### src/rtl/tlb_write_ctrl.sv
// Write-side sequencer for the cascaded TLB header chain (TLBWI/TLBWR move-to-front)
// plus the CP0 Random/Wired victim-selection registers.
module tlb_write_ctrl #(
    parameter int unsigned N_ENTRY    = 32,
    parameter logic [4:0]  RANDOM_TOP = 5'd31
) (
    input  logic                clk,
    input  logic                rst,
    input  logic                req,
    input  logic                useRandom,
    input  logic [4:0]          indexReg,
    input  logic [15:0]         pageMask,
    input  logic [18:0]         vpn2,
    input  logic                g,
    input  logic [7:0]          asid,
    input  logic                wiredWe,
    input  logic [4:0]          wiredIn,
    input  logic [N_ENTRY-1:0]  indexMatch,
    output logic [4:0]          indexSel,
    output logic [N_ENTRY-1:0]  shift,
    output logic [48:0]         cascadeHead,
    output logic [4:0]          wired,
    output logic [4:0]          random,
    output logic                busy,
    output logic                ack,
    output logic                err
);

    localparam int unsigned CONTENT_W = 44;

    typedef enum logic [1:0] {
        IDLE   = 2'd0,
        LOOKUP = 2'd1,
        SHIFT  = 2'd2,
        DONE   = 2'd3
    } state_t;

    state_t                 state;
    state_t                 state_n;
    logic [CONTENT_W-1:0]   content;
    logic [CONTENT_W-1:0]   content_n;
    logic [4:0]             index_sel_n;
    logic [N_ENTRY-1:0]     shift_n;
    logic [N_ENTRY-1:0]     match_mask;
    logic                   no_match;
    logic                   no_match_n;
    logic                   busy_n;
    logic                   ack_n;
    logic                   err_n;
    logic [4:0]             wired_n;
    logic [4:0]             random_n;

    assign cascadeHead = {indexSel, content};

    // Bits 0..p set, p = lowest matching chain position; x ^ (x-1) yields exactly that.
    always_comb begin
        match_mask = '0;
        if (indexMatch != '0) begin
            match_mask = indexMatch ^ (indexMatch - N_ENTRY'(1));
        end
    end

    always_ff @(posedge clk or posedge rst) begin
        if (rst) begin
            state <= IDLE;
        end else begin
            state <= state_n;
        end
    end

    // Next-state and next-value decode for the write sequence.
    always_comb begin
        state_n     = state;
        index_sel_n = indexSel;
        content_n   = content;
        no_match_n  = no_match;
        shift_n     = '0;
        ack_n       = 1'b0;
        err_n       = 1'b0;
        unique case (state)
            IDLE: begin
                if (req) begin
                    index_sel_n = useRandom ? random : indexReg;
                    content_n   = {pageMask, vpn2, g, asid};
                    state_n     = LOOKUP;
                end
            end
            LOOKUP: begin
                shift_n    = match_mask;
                no_match_n = (indexMatch == '0);
                state_n    = SHIFT;
            end
            SHIFT: begin
                ack_n   = 1'b1;
                err_n   = no_match;
                state_n = DONE;
            end
            DONE: begin
                state_n = IDLE;
            end
            default: begin
                state_n = IDLE;
            end
        endcase
        busy_n = (state_n != IDLE);
    end

    // Shift enables come straight from a flop so they cannot glitch.
    always_ff @(posedge clk or posedge rst) begin
        if (rst) begin
            indexSel <= '0;
            content  <= '0;
            no_match <= 1'b0;
            shift    <= '0;
            busy     <= 1'b0;
            ack      <= 1'b0;
            err      <= 1'b0;
        end else begin
            indexSel <= index_sel_n;
            content  <= content_n;
            no_match <= no_match_n;
            shift    <= shift_n;
            busy     <= busy_n;
            ack      <= ack_n;
            err      <= err_n;
        end
    end

    // Random counts down toward Wired and wraps to the top; a Wired write restarts it.
    always_comb begin
        wired_n  = wired;
        random_n = random;
        if (wiredWe) begin
            wired_n  = wiredIn;
            random_n = RANDOM_TOP;
        end else if (wired == RANDOM_TOP || random == wired || random == 5'd0) begin
            random_n = RANDOM_TOP;
        end else begin
            random_n = random - 5'd1;
        end
    end

    always_ff @(posedge clk or posedge rst) begin
        if (rst) begin
            wired  <= 5'd0;
            random <= RANDOM_TOP;
        end else begin
            wired  <= wired_n;
            random <= random_n;
        end
    end

endmodule

### config.mk
export PLATFORM = ihp-sg13g2
export DESIGN_NAME = tlb_write_ctrl
export DESIGN_NICKNAME = d
export VERILOG_FILES = /design/src/rtl/tlb_write_ctrl.sv
export SDC_FILE = /design/constraint.sdc
export NUM_CORES = 1
export LEC_CHECK = 0
export ABC_AREA = 1
export BUFFER_PORTS_ARGS = -buffer_cell sg13g2_buf_2
export CORE_UTILIZATION = 25
export CTS_CLUSTER_DIAMETER = 50
export DETAILED_ROUTE_END_ITERATION = 6
export PLACE_DENSITY = 0.49
export SLEW_MARGIN = 20
export SYNTH_ARGS = -nofsm -noshare
export SYNTH_HDL_FRONTEND = slang
export SYNTH_SLANG_ARGS = --single-unit
### constraint.sdc
create_clock -name clk -period 5.9 [get_ports clk]
set_input_delay 0.59 -clock clk [delete_from_list [all_inputs] [get_ports clk]]
set_output_delay 0.59 -clock clk [all_outputs]
set_load 0.02 [all_outputs]
; ---- Word level (Yosys, flattened, before mapping)
; Index checks and enable logic that the tools add are counted.
[classes]
n_addsub = 2
eq_ne = 5
mux = 9
bitwise_logic = 1
n_reduce_logical = 8
[ops]
columns = cell, n
row1 = $mux 32, 2
row2 = $logic_not 32->1, 1
row3 = $reduce_bool 32->1, 1
row4 = $sub 32x1->32 const B, 1
row5 = $xor 32x32->32, 1
row6 = $mux 5, 3
row7 = $pmux 2 s4, 1
row8 = $eq 5x5->1, 1
row9 = $eq 5x5->1 const B, 1
row10 = $logic_not 5->1, 1
row11 = $sub 5x1->5 const B, 1
row12 = $eq 2x2->1 const B, 2
row13 = $eq 2x1->1 const B, 1
row14 = $logic_not 2->1, 1
row15 = $logic_or 1x1->1, 2
row16 = $mux 1, 2
row17 = $mux 2, 1
row18 = $reduce_and 2->1, 1
row19 = $reduce_bool 2->1, 1
[word_totals]
reg_bits = 97
output_inout_bits = 99
word_cells = 35

; ---- Longest topological paths before layout
; Gate-level depths: netlist of run 1.
[logic_depth]
word_depth = 5
ltp_mapped = 10
depth_no_buf = 10

; ---- Worst setup path after synthesis of run 1
; OpenSTA, ideal clock, no wires.
[synth_timing]
kind = in2reg
from = in indexMatch[5]
to = reg shift[27]
setup_ns = 0.124
arrival_ns = 1.309
path_slack_ns = 4.467
stages = 10
path_cell_list = nor2_1 -> nand2_2 -> nor2_1 -> nand2_2 -> nor2_2 -> nor3_2 -> nand3_1 -> nor3_2 -> nand3_1 -> nor2b_1
[synth_via]
elab_chain_cells = 4
[synth_rtl]
columns = item, line_no
row1 = from (decl), 18  ; input logic [N_ENTRY-1:0] indexMatch,
row2 = $sub 32x1->32, 59  ; match_mask = indexMatch ^ (indexMatch - N_ENTRY'(1));
row3 = $xor 32x32->32, 59
row4 = $mux 32 *, 58  ; if (indexMatch != '0) begin
row5 = $mux 32 *, 80  ; unique case (state)
row6 = via shift_n[27], 43  ; logic [N_ENTRY-1:0] shift_n;
row7 = to (signal assigned), 122  ; shift <= shift_n;
row8 = to (decl), 20  ; output logic [N_ENTRY-1:0] shift,
; The timed path passes the listed nets; every way through them passes the cells marked *.
; A chain may end at the register's enable or synchronous reset.

; ---- Worst setup path after layout of run 1
[layout_timing]
from = in req
to = reg indexSel[1]
[layout_via]
elab_chain_cells = 1
[layout_rtl]
columns = item, line_no
row1 = from (decl), 9  ; input logic req,
row2 = $reduce_and 2->1 (no line), --
row3 = to (signal assigned), 119  ; indexSel <= index_sel_n;
row4 = to (decl), 19  ; output logic [4:0] indexSel,
; Every way passes these cells.

==> results.toml, run 1 <==
[floorplan]
tapcell.inserted = 0
start_util_pct = 25.33
die_height_um = 203
core_um2 = 27860
ios = 190
rows = 44
die_area_um2 = 41210
die_w_um = 203

[setup_path]
critPathLaunchType = "input pin"
crit_family = "buffers and inverters"
path_class = "input pin to flip-flop"
worstPathRequired_ps = 6070
critPathArrivalTime_ps = 2300
cp_max_fo = 8
crit_slowest_cell = "nor3_1"
crit_chain = "buf_2 > inv_1 > nor3_1 > buf_1 > buf_1 > buf_1 > buf_1 > buf_1 > nor2_1 > a21oi_1"
worst-path-buf-inv = 7
endpoint_kind = "flip-flop"
slowest_delay_ps = 370
cpMostUsedCell = "buf_1"

[route]
viasPerCell = 5.240
dr.pass1.iters = 4
wl_metal3_um = 7602
antenna_left = 0
remaining_drc_errors = 0
vias = 2945
wl_metal4_um = 147
first_iter_violations = 88
route.layer.metal2.wl_um = 9243
routed_wl_um = 16990
wl_per_cell_um = 30.24

[yosys]
syn_avg_cell_area_um2 = 21.45
syn_nets = 420
syn_inst = 329
synth_top_area_cell = "dfrbpq_1"
syn_area_um2 = 7056
ys_seq_area_share_pct = 67.34
synth.top_cell.area_share_pct = 67.34
synth.distinct_cells = 24
synth.ff_latch_count = 97
synthTopCellsByArea = "dfrbpq_1, mux2_1, nor2_1"
ys_warn_count = 1

[clock_tree]
postCtsHoldBufs = 0
path_clk_slew_ps = 30
cts_buffers = 17
htree_levels = 4
cts_resized = 0
clock_sinks = 97
clockRootBuffer = "buf_8"
cts_tree = "done"
cts_buffer_depth = 2
clk_latency_ps = 300
cts_setup_buffers = 0

[pwr]
leakage_nw = 1191
ir_drop_mv = 1.961
power_mw = 2.336
pwr_density_cell_nw_per_um2 = 241.1

[place]
dp_hpwl_um = 14110
placed_area_um2 = 8858
place_ws_ps = 3427
gp_congestion = 0.5611
dp_cells = 530
portBuffers = 189

[final_layout]
fin_nets = 640
syn_to_final_growth_pct = 37.31
multi_input_area_um2 = 2007
n_antenna_cell = 0
layout_common_cells = "buf_2, dfrbpq_1, inv_1"
layout-drive-gt1-share_pct = 38.79
final_area_um2 = 9689
fillers = 1816
layout.cells.non_filler = 562
final_core_util_pct = 34.77
final_common_cell = "buf_2"
area.sequential_um2 = 4752

[global_route]
grt_pass1_vias = 3334
grt_remaining_overflow = 0
antenna_found_initial = 0
grt_first_pass_wirelength_um = 25420
grt_usage_pct = 5.639
grt_max_degree = 17

[sta]
fin_crit_sh_pct = 36.09
hold_violations = 0
worst_pin_slew_ps = 475.5
min_period_ps = 2129
fmax_ghz = 0.4696
relSlewSlack_pct = 81.04
drv_fanout = 1
fin_ws_ps = 3771
rsz0062_at_grt = "no"
setup_violations = 0
clock_skew_ps = 3.307
finalMaxSlewViolations = 0
tns_ps = 0
holdWs_ps = 270.0

[status]
status = "finished with violations"
failed_checks = "fanout limit"

[worst_hold_path]
hold_class = "flip-flop to flip-flop"

[job]
max_cap_viol_count = 0
## state kept, by name, summed over array words and instances (netlist names), 2 cells and up
signal / count
content: 44
shift: 32
indexSel: 5
random: 5
wired: 5
state: 2
## power breakdown
group / internal, mW / switching [mW] / total, mW
logic: 0.239 / 0.259 / 0.499
registers: 1.15 / 0.0636 / 1.22
clock network: 0.413 / 0.205 / 0.620
total: 1.81 / 0.528 / 2.34
## routing by layer
metal	GRT usage, %	part of all wire, %	vias up
Metal4	0.1299	0.87	0
Metal1	-	-	1601
Metal2	13.86	54	1323
Metal5	0	0	-
Metal3	9.094	45	21
## cell type report
type | count | area share [%]
Sequential cell | 97 | 49.04
Timing Repair Buffer | 214 | 19.57
Inverter | 37 | 2.097
Clock buffer | 17 | 7.734
Multi-Input combinational cell | 182 | 20.71
Clock inverter | 15 | 0.8427
## worst paths after layout
check | start | endpoint | slack [ps] | cells past startpoint
max | req | indexSel[1]$_DFFE_PP0P_ | 3770 | 10
min | state[0]$_DFF_PP0_ | ack$_DFF_PP0_ | 270 | 1
max reg2reg | state[1]$_DFF_PP0_ | indexSel[1]$_DFFE_PP0P_ | 3930 | 8
min reg2reg | state[0]$_DFF_PP0_ | ack$_DFF_PP0_ | 270 | 1
max in group asynchronous | rst | shift[9]$_DFF_PP0_ | 4290 | 6
min in group asynchronous | rst | content[34]$_DFFE_PP0P_ | 600 | 2
## logic make-up (layout without fill, tap and decap cells)
family | count (synthesis) | after routing | synth area share [%]
flops | 97 | 97 | 67.34
xor+xnor | 3 | 3 | 0.6171
simple gates | 113 | 113 | 13.55
compound gates | 22 | 22 | 2.956
mux | 44 | 44 | 11.31
buf+inv | 50 | 283 | 4.217
## worst register-to-register path, delay by kind of cell (launching register included)
family          cells  stage delay (ps)
compound gates      1               60
buf+inv             5             1130
flops               1              190
simple gates        2              460
## cells in the mapped netlist
cell,number
xor2_1,1
xnor2_1,2
nor2b_1,5
a22oi_1,2
inv_1,36
nor2b_2,1
nor2_2,2
inv_2,1
buf_1,13
nor4_1,3
dfrbpq_1,97
and3_1,2
nand2b_1,2
nand2_1,23
nor3_1,11
nor3_2,4
and2_1,3
nand3_1,7
nor2_1,46
a21oi_1,7
nand2_2,4
a221oi_1,1
o21ai_1,12
mux2_1,44
(Power assumes the default switching activity.)
==> run 2: changes to the inputs <==
--- a/config.mk
+++ b/config.mk
@@ -10,7 +10,7 @@
 export CORE_UTILIZATION = 25
 export CTS_CLUSTER_DIAMETER = 50
 export DETAILED_ROUTE_END_ITERATION = 6
-export PLACE_DENSITY = 0.49
+export PLACE_DENSITY = 0.51
 export SLEW_MARGIN = 20
 export SYNTH_ARGS = -nofsm -noshare
 export SYNTH_HDL_FRONTEND = slang
==> constraint.sdc (replaced) <==
create_clock -name clk -period 1.9 [get_ports clk]
set_input_delay 0.19 -clock clk [delete_from_list [all_inputs] [get_ports clk]]
set_output_delay 0.19 -clock clk [all_outputs]
set_load 0.02 [all_outputs]
==> run 2 against run 1 <==
Net effect: sequential share of layout area shrank 0.43 points; sequential cell count unchanged; largest power group unchanged; the run still ends with fanout limit unresolved; clock power grew to 3.1 times the previous value.
==> results.toml, run 2 (synthesis results as in run 1) <==
[setup_path]
crit_slowest_cell = "dlygate4sd3_1"
crit_chain = "dlygate4sd3_1 > buf_2 > nor2_1 > nand2_2 > nor2_1 > nand2_2 > nor2_2 > nor2b_2 > nand3_1 > nor3_2 > nand3_1 > nor3_1"
path_class = "input pin to flip-flop"
critPathArrivalTime_ps = 1650
slowest_delay_ps = 360
worst-path-buf-inv = 2
crit_family = "simple AND/OR/NAND/NOR gates"
worstPathRequired_ps = 2060
cp_max_fo = 4
critPathLaunchType = "input pin"
endpoint_kind = "flip-flop"

[place]
placed_area_um2 = 8911
dp_cells = 536
gp_congestion = 0.5747
portBuffers = 189
place_ws_ps = 377.3
dp_hpwl_um = 14150

[pwr]
p_sw_mw = 1.637
leakage_nw = 1190
power_frac_seq_pct = 52.0
p_clk_share_pct = 26.3
ir_drop_mv = 8.979
p_int_mw = 5.620
comb_power_share_pct = 21.6
pwr_density_cell_nw_per_um2 = 742.6
power_mw = 7.258
switching_share_pct = 22.56

[final_layout]
layout.cells.non_filler = 570
largest_reg_flops = 44
layout-drive-gt1-share_pct = 39.12
n_antenna_cell = 0
top_register = "content"
layout_common_cells = "buf_2, dfrbpq_1, inv_1"
fin_nets = 648
final_core_util_pct = 35.08
final_area_um2 = 9774
final_common_cell = "buf_2"
top_regs = "content x44, shift x32"
syn_to_final_growth_pct = 38.52

[sta]
hold_violations = 0
worst_pin_slew_ps = 240.5
drv_fanout = 1
fin_ws_ps = 410.3
fin_crit_sh_pct = 78.40
setup_violations = 0
holdWs_ps = 24.49
relSlewSlack_pct = 90.41
min_period_ps = 1490
finalMaxSlewViolations = 0
rsz0062_at_grt = "no"
tns_ps = 0
clock_skew_ps = 4.810
fmax_ghz = 0.6713

[worst_hold_path]
hold_class = "input pin to flip-flop"

[clock_tree]
clock_sinks = 97
cts_setup_buffers = 0
cts_buffer_depth = 2
clk_latency_ps = 300
path_clk_slew_ps = 30
cts_tree = "done"
clockRootBuffer = "buf_8"
cts_buffers = 17
htree_levels = 4

[job]
max_cap_viol_count = 0

[status]
status = "finished with violations"
failed_checks = "fanout limit"

[global_route]
grt_remaining_overflow = 0
grt_usage_pct = 5.587
grt_pass1_vias = 3333
antenna_found_initial = 0
grt_first_pass_wirelength_um = 25140
grt_max_degree = 17

[floorplan]
core_um2 = 27860
rows = 44
ios = 190
die_w_um = 203
tapcell.inserted = 0
die_area_um2 = 41210
start_util_pct = 25.33
die_height_um = 203

[route]
viasPerCell = 5.165
first_iter_violations = 102
remaining_drc_errors = 0
wl_per_cell_um = 29.59
antenna_left = 0
routed_wl_um = 16870
vias = 2944
dr.pass1.iters = 4
run 2: area by class of cell:
| cell class | count | area [um^2] |
|---|---|---|
| inverters | 37 | 205.0 |
| clock buffers | 17 | 749.3 |
| multi-input cells | 182 | 2007 |
| clock inverters | 15 | 81.65 |
| flip-flops and latches | 97 | 4752 |
| repair buffers | 222 | 1980 |
| fillers | 1793 | 18090 |
run 2: metal layers:
metal / global-route usage (%) / share of wire (%) / wire, um
Metal5: 0 / 0 / 0
Metal4: 0 / 0.38 / 64
Metal3: 9.641 / 48 / 8151
Metal2: 13.04 / 51 / 8653
run 2: power groups by stage:
| stage | sequential [mW] | clock [mW] | combinational, mW |
|---|---|---|---|
| finish | 3.78 | 1.91 | 1.57 |
| global route | 3.82 | 2.04 | 1.68 |
| CTS | 3.79 | 1.96 | 1.60 |
| detailed placement | 3.81 | 0 | 1.59 |
| global placement | 3.79 | 0 | 1.60 |
| floorplan | 4.09 | 0 | 0.594 |
run 2: final timing paths:
kind,slack [ps],startpoint,to,cells past startpoint
max,410,indexMatch[2],shift[31]$_DFF_PP0_,12
min in group asynchronous,270,rst,indexSel[3]$_DFFE_PP0P_,3
max reg2reg,630,state[0]$_DFF_PP0_,shift[31]$_DFF_PP0_,7
max in group asynchronous,1240,rst,content[15]$_DFFE_PP0P_,5
min reg2reg,280,no_match$_DFFE_PP0P_,err$_DFF_PP0_,2
min,20,indexMatch[4],shift[5]$_DFF_PP0_,2
run 2: repair_timing:
action                                 4_1_cts  5_1_grt
resized for setup                            0        0
endpoints found under the hold margin        2        0
hold buffers                                 2        0
run 2: worst register-to-register path, stage by stage, from the launching register on:
cell      delay, ps
dfrbpq_1        200
inv_1            40
nor2_2           60
nor2b_2         160
nand3_1         240
nor3_2          140
nand3_1         180
nor3_1          120
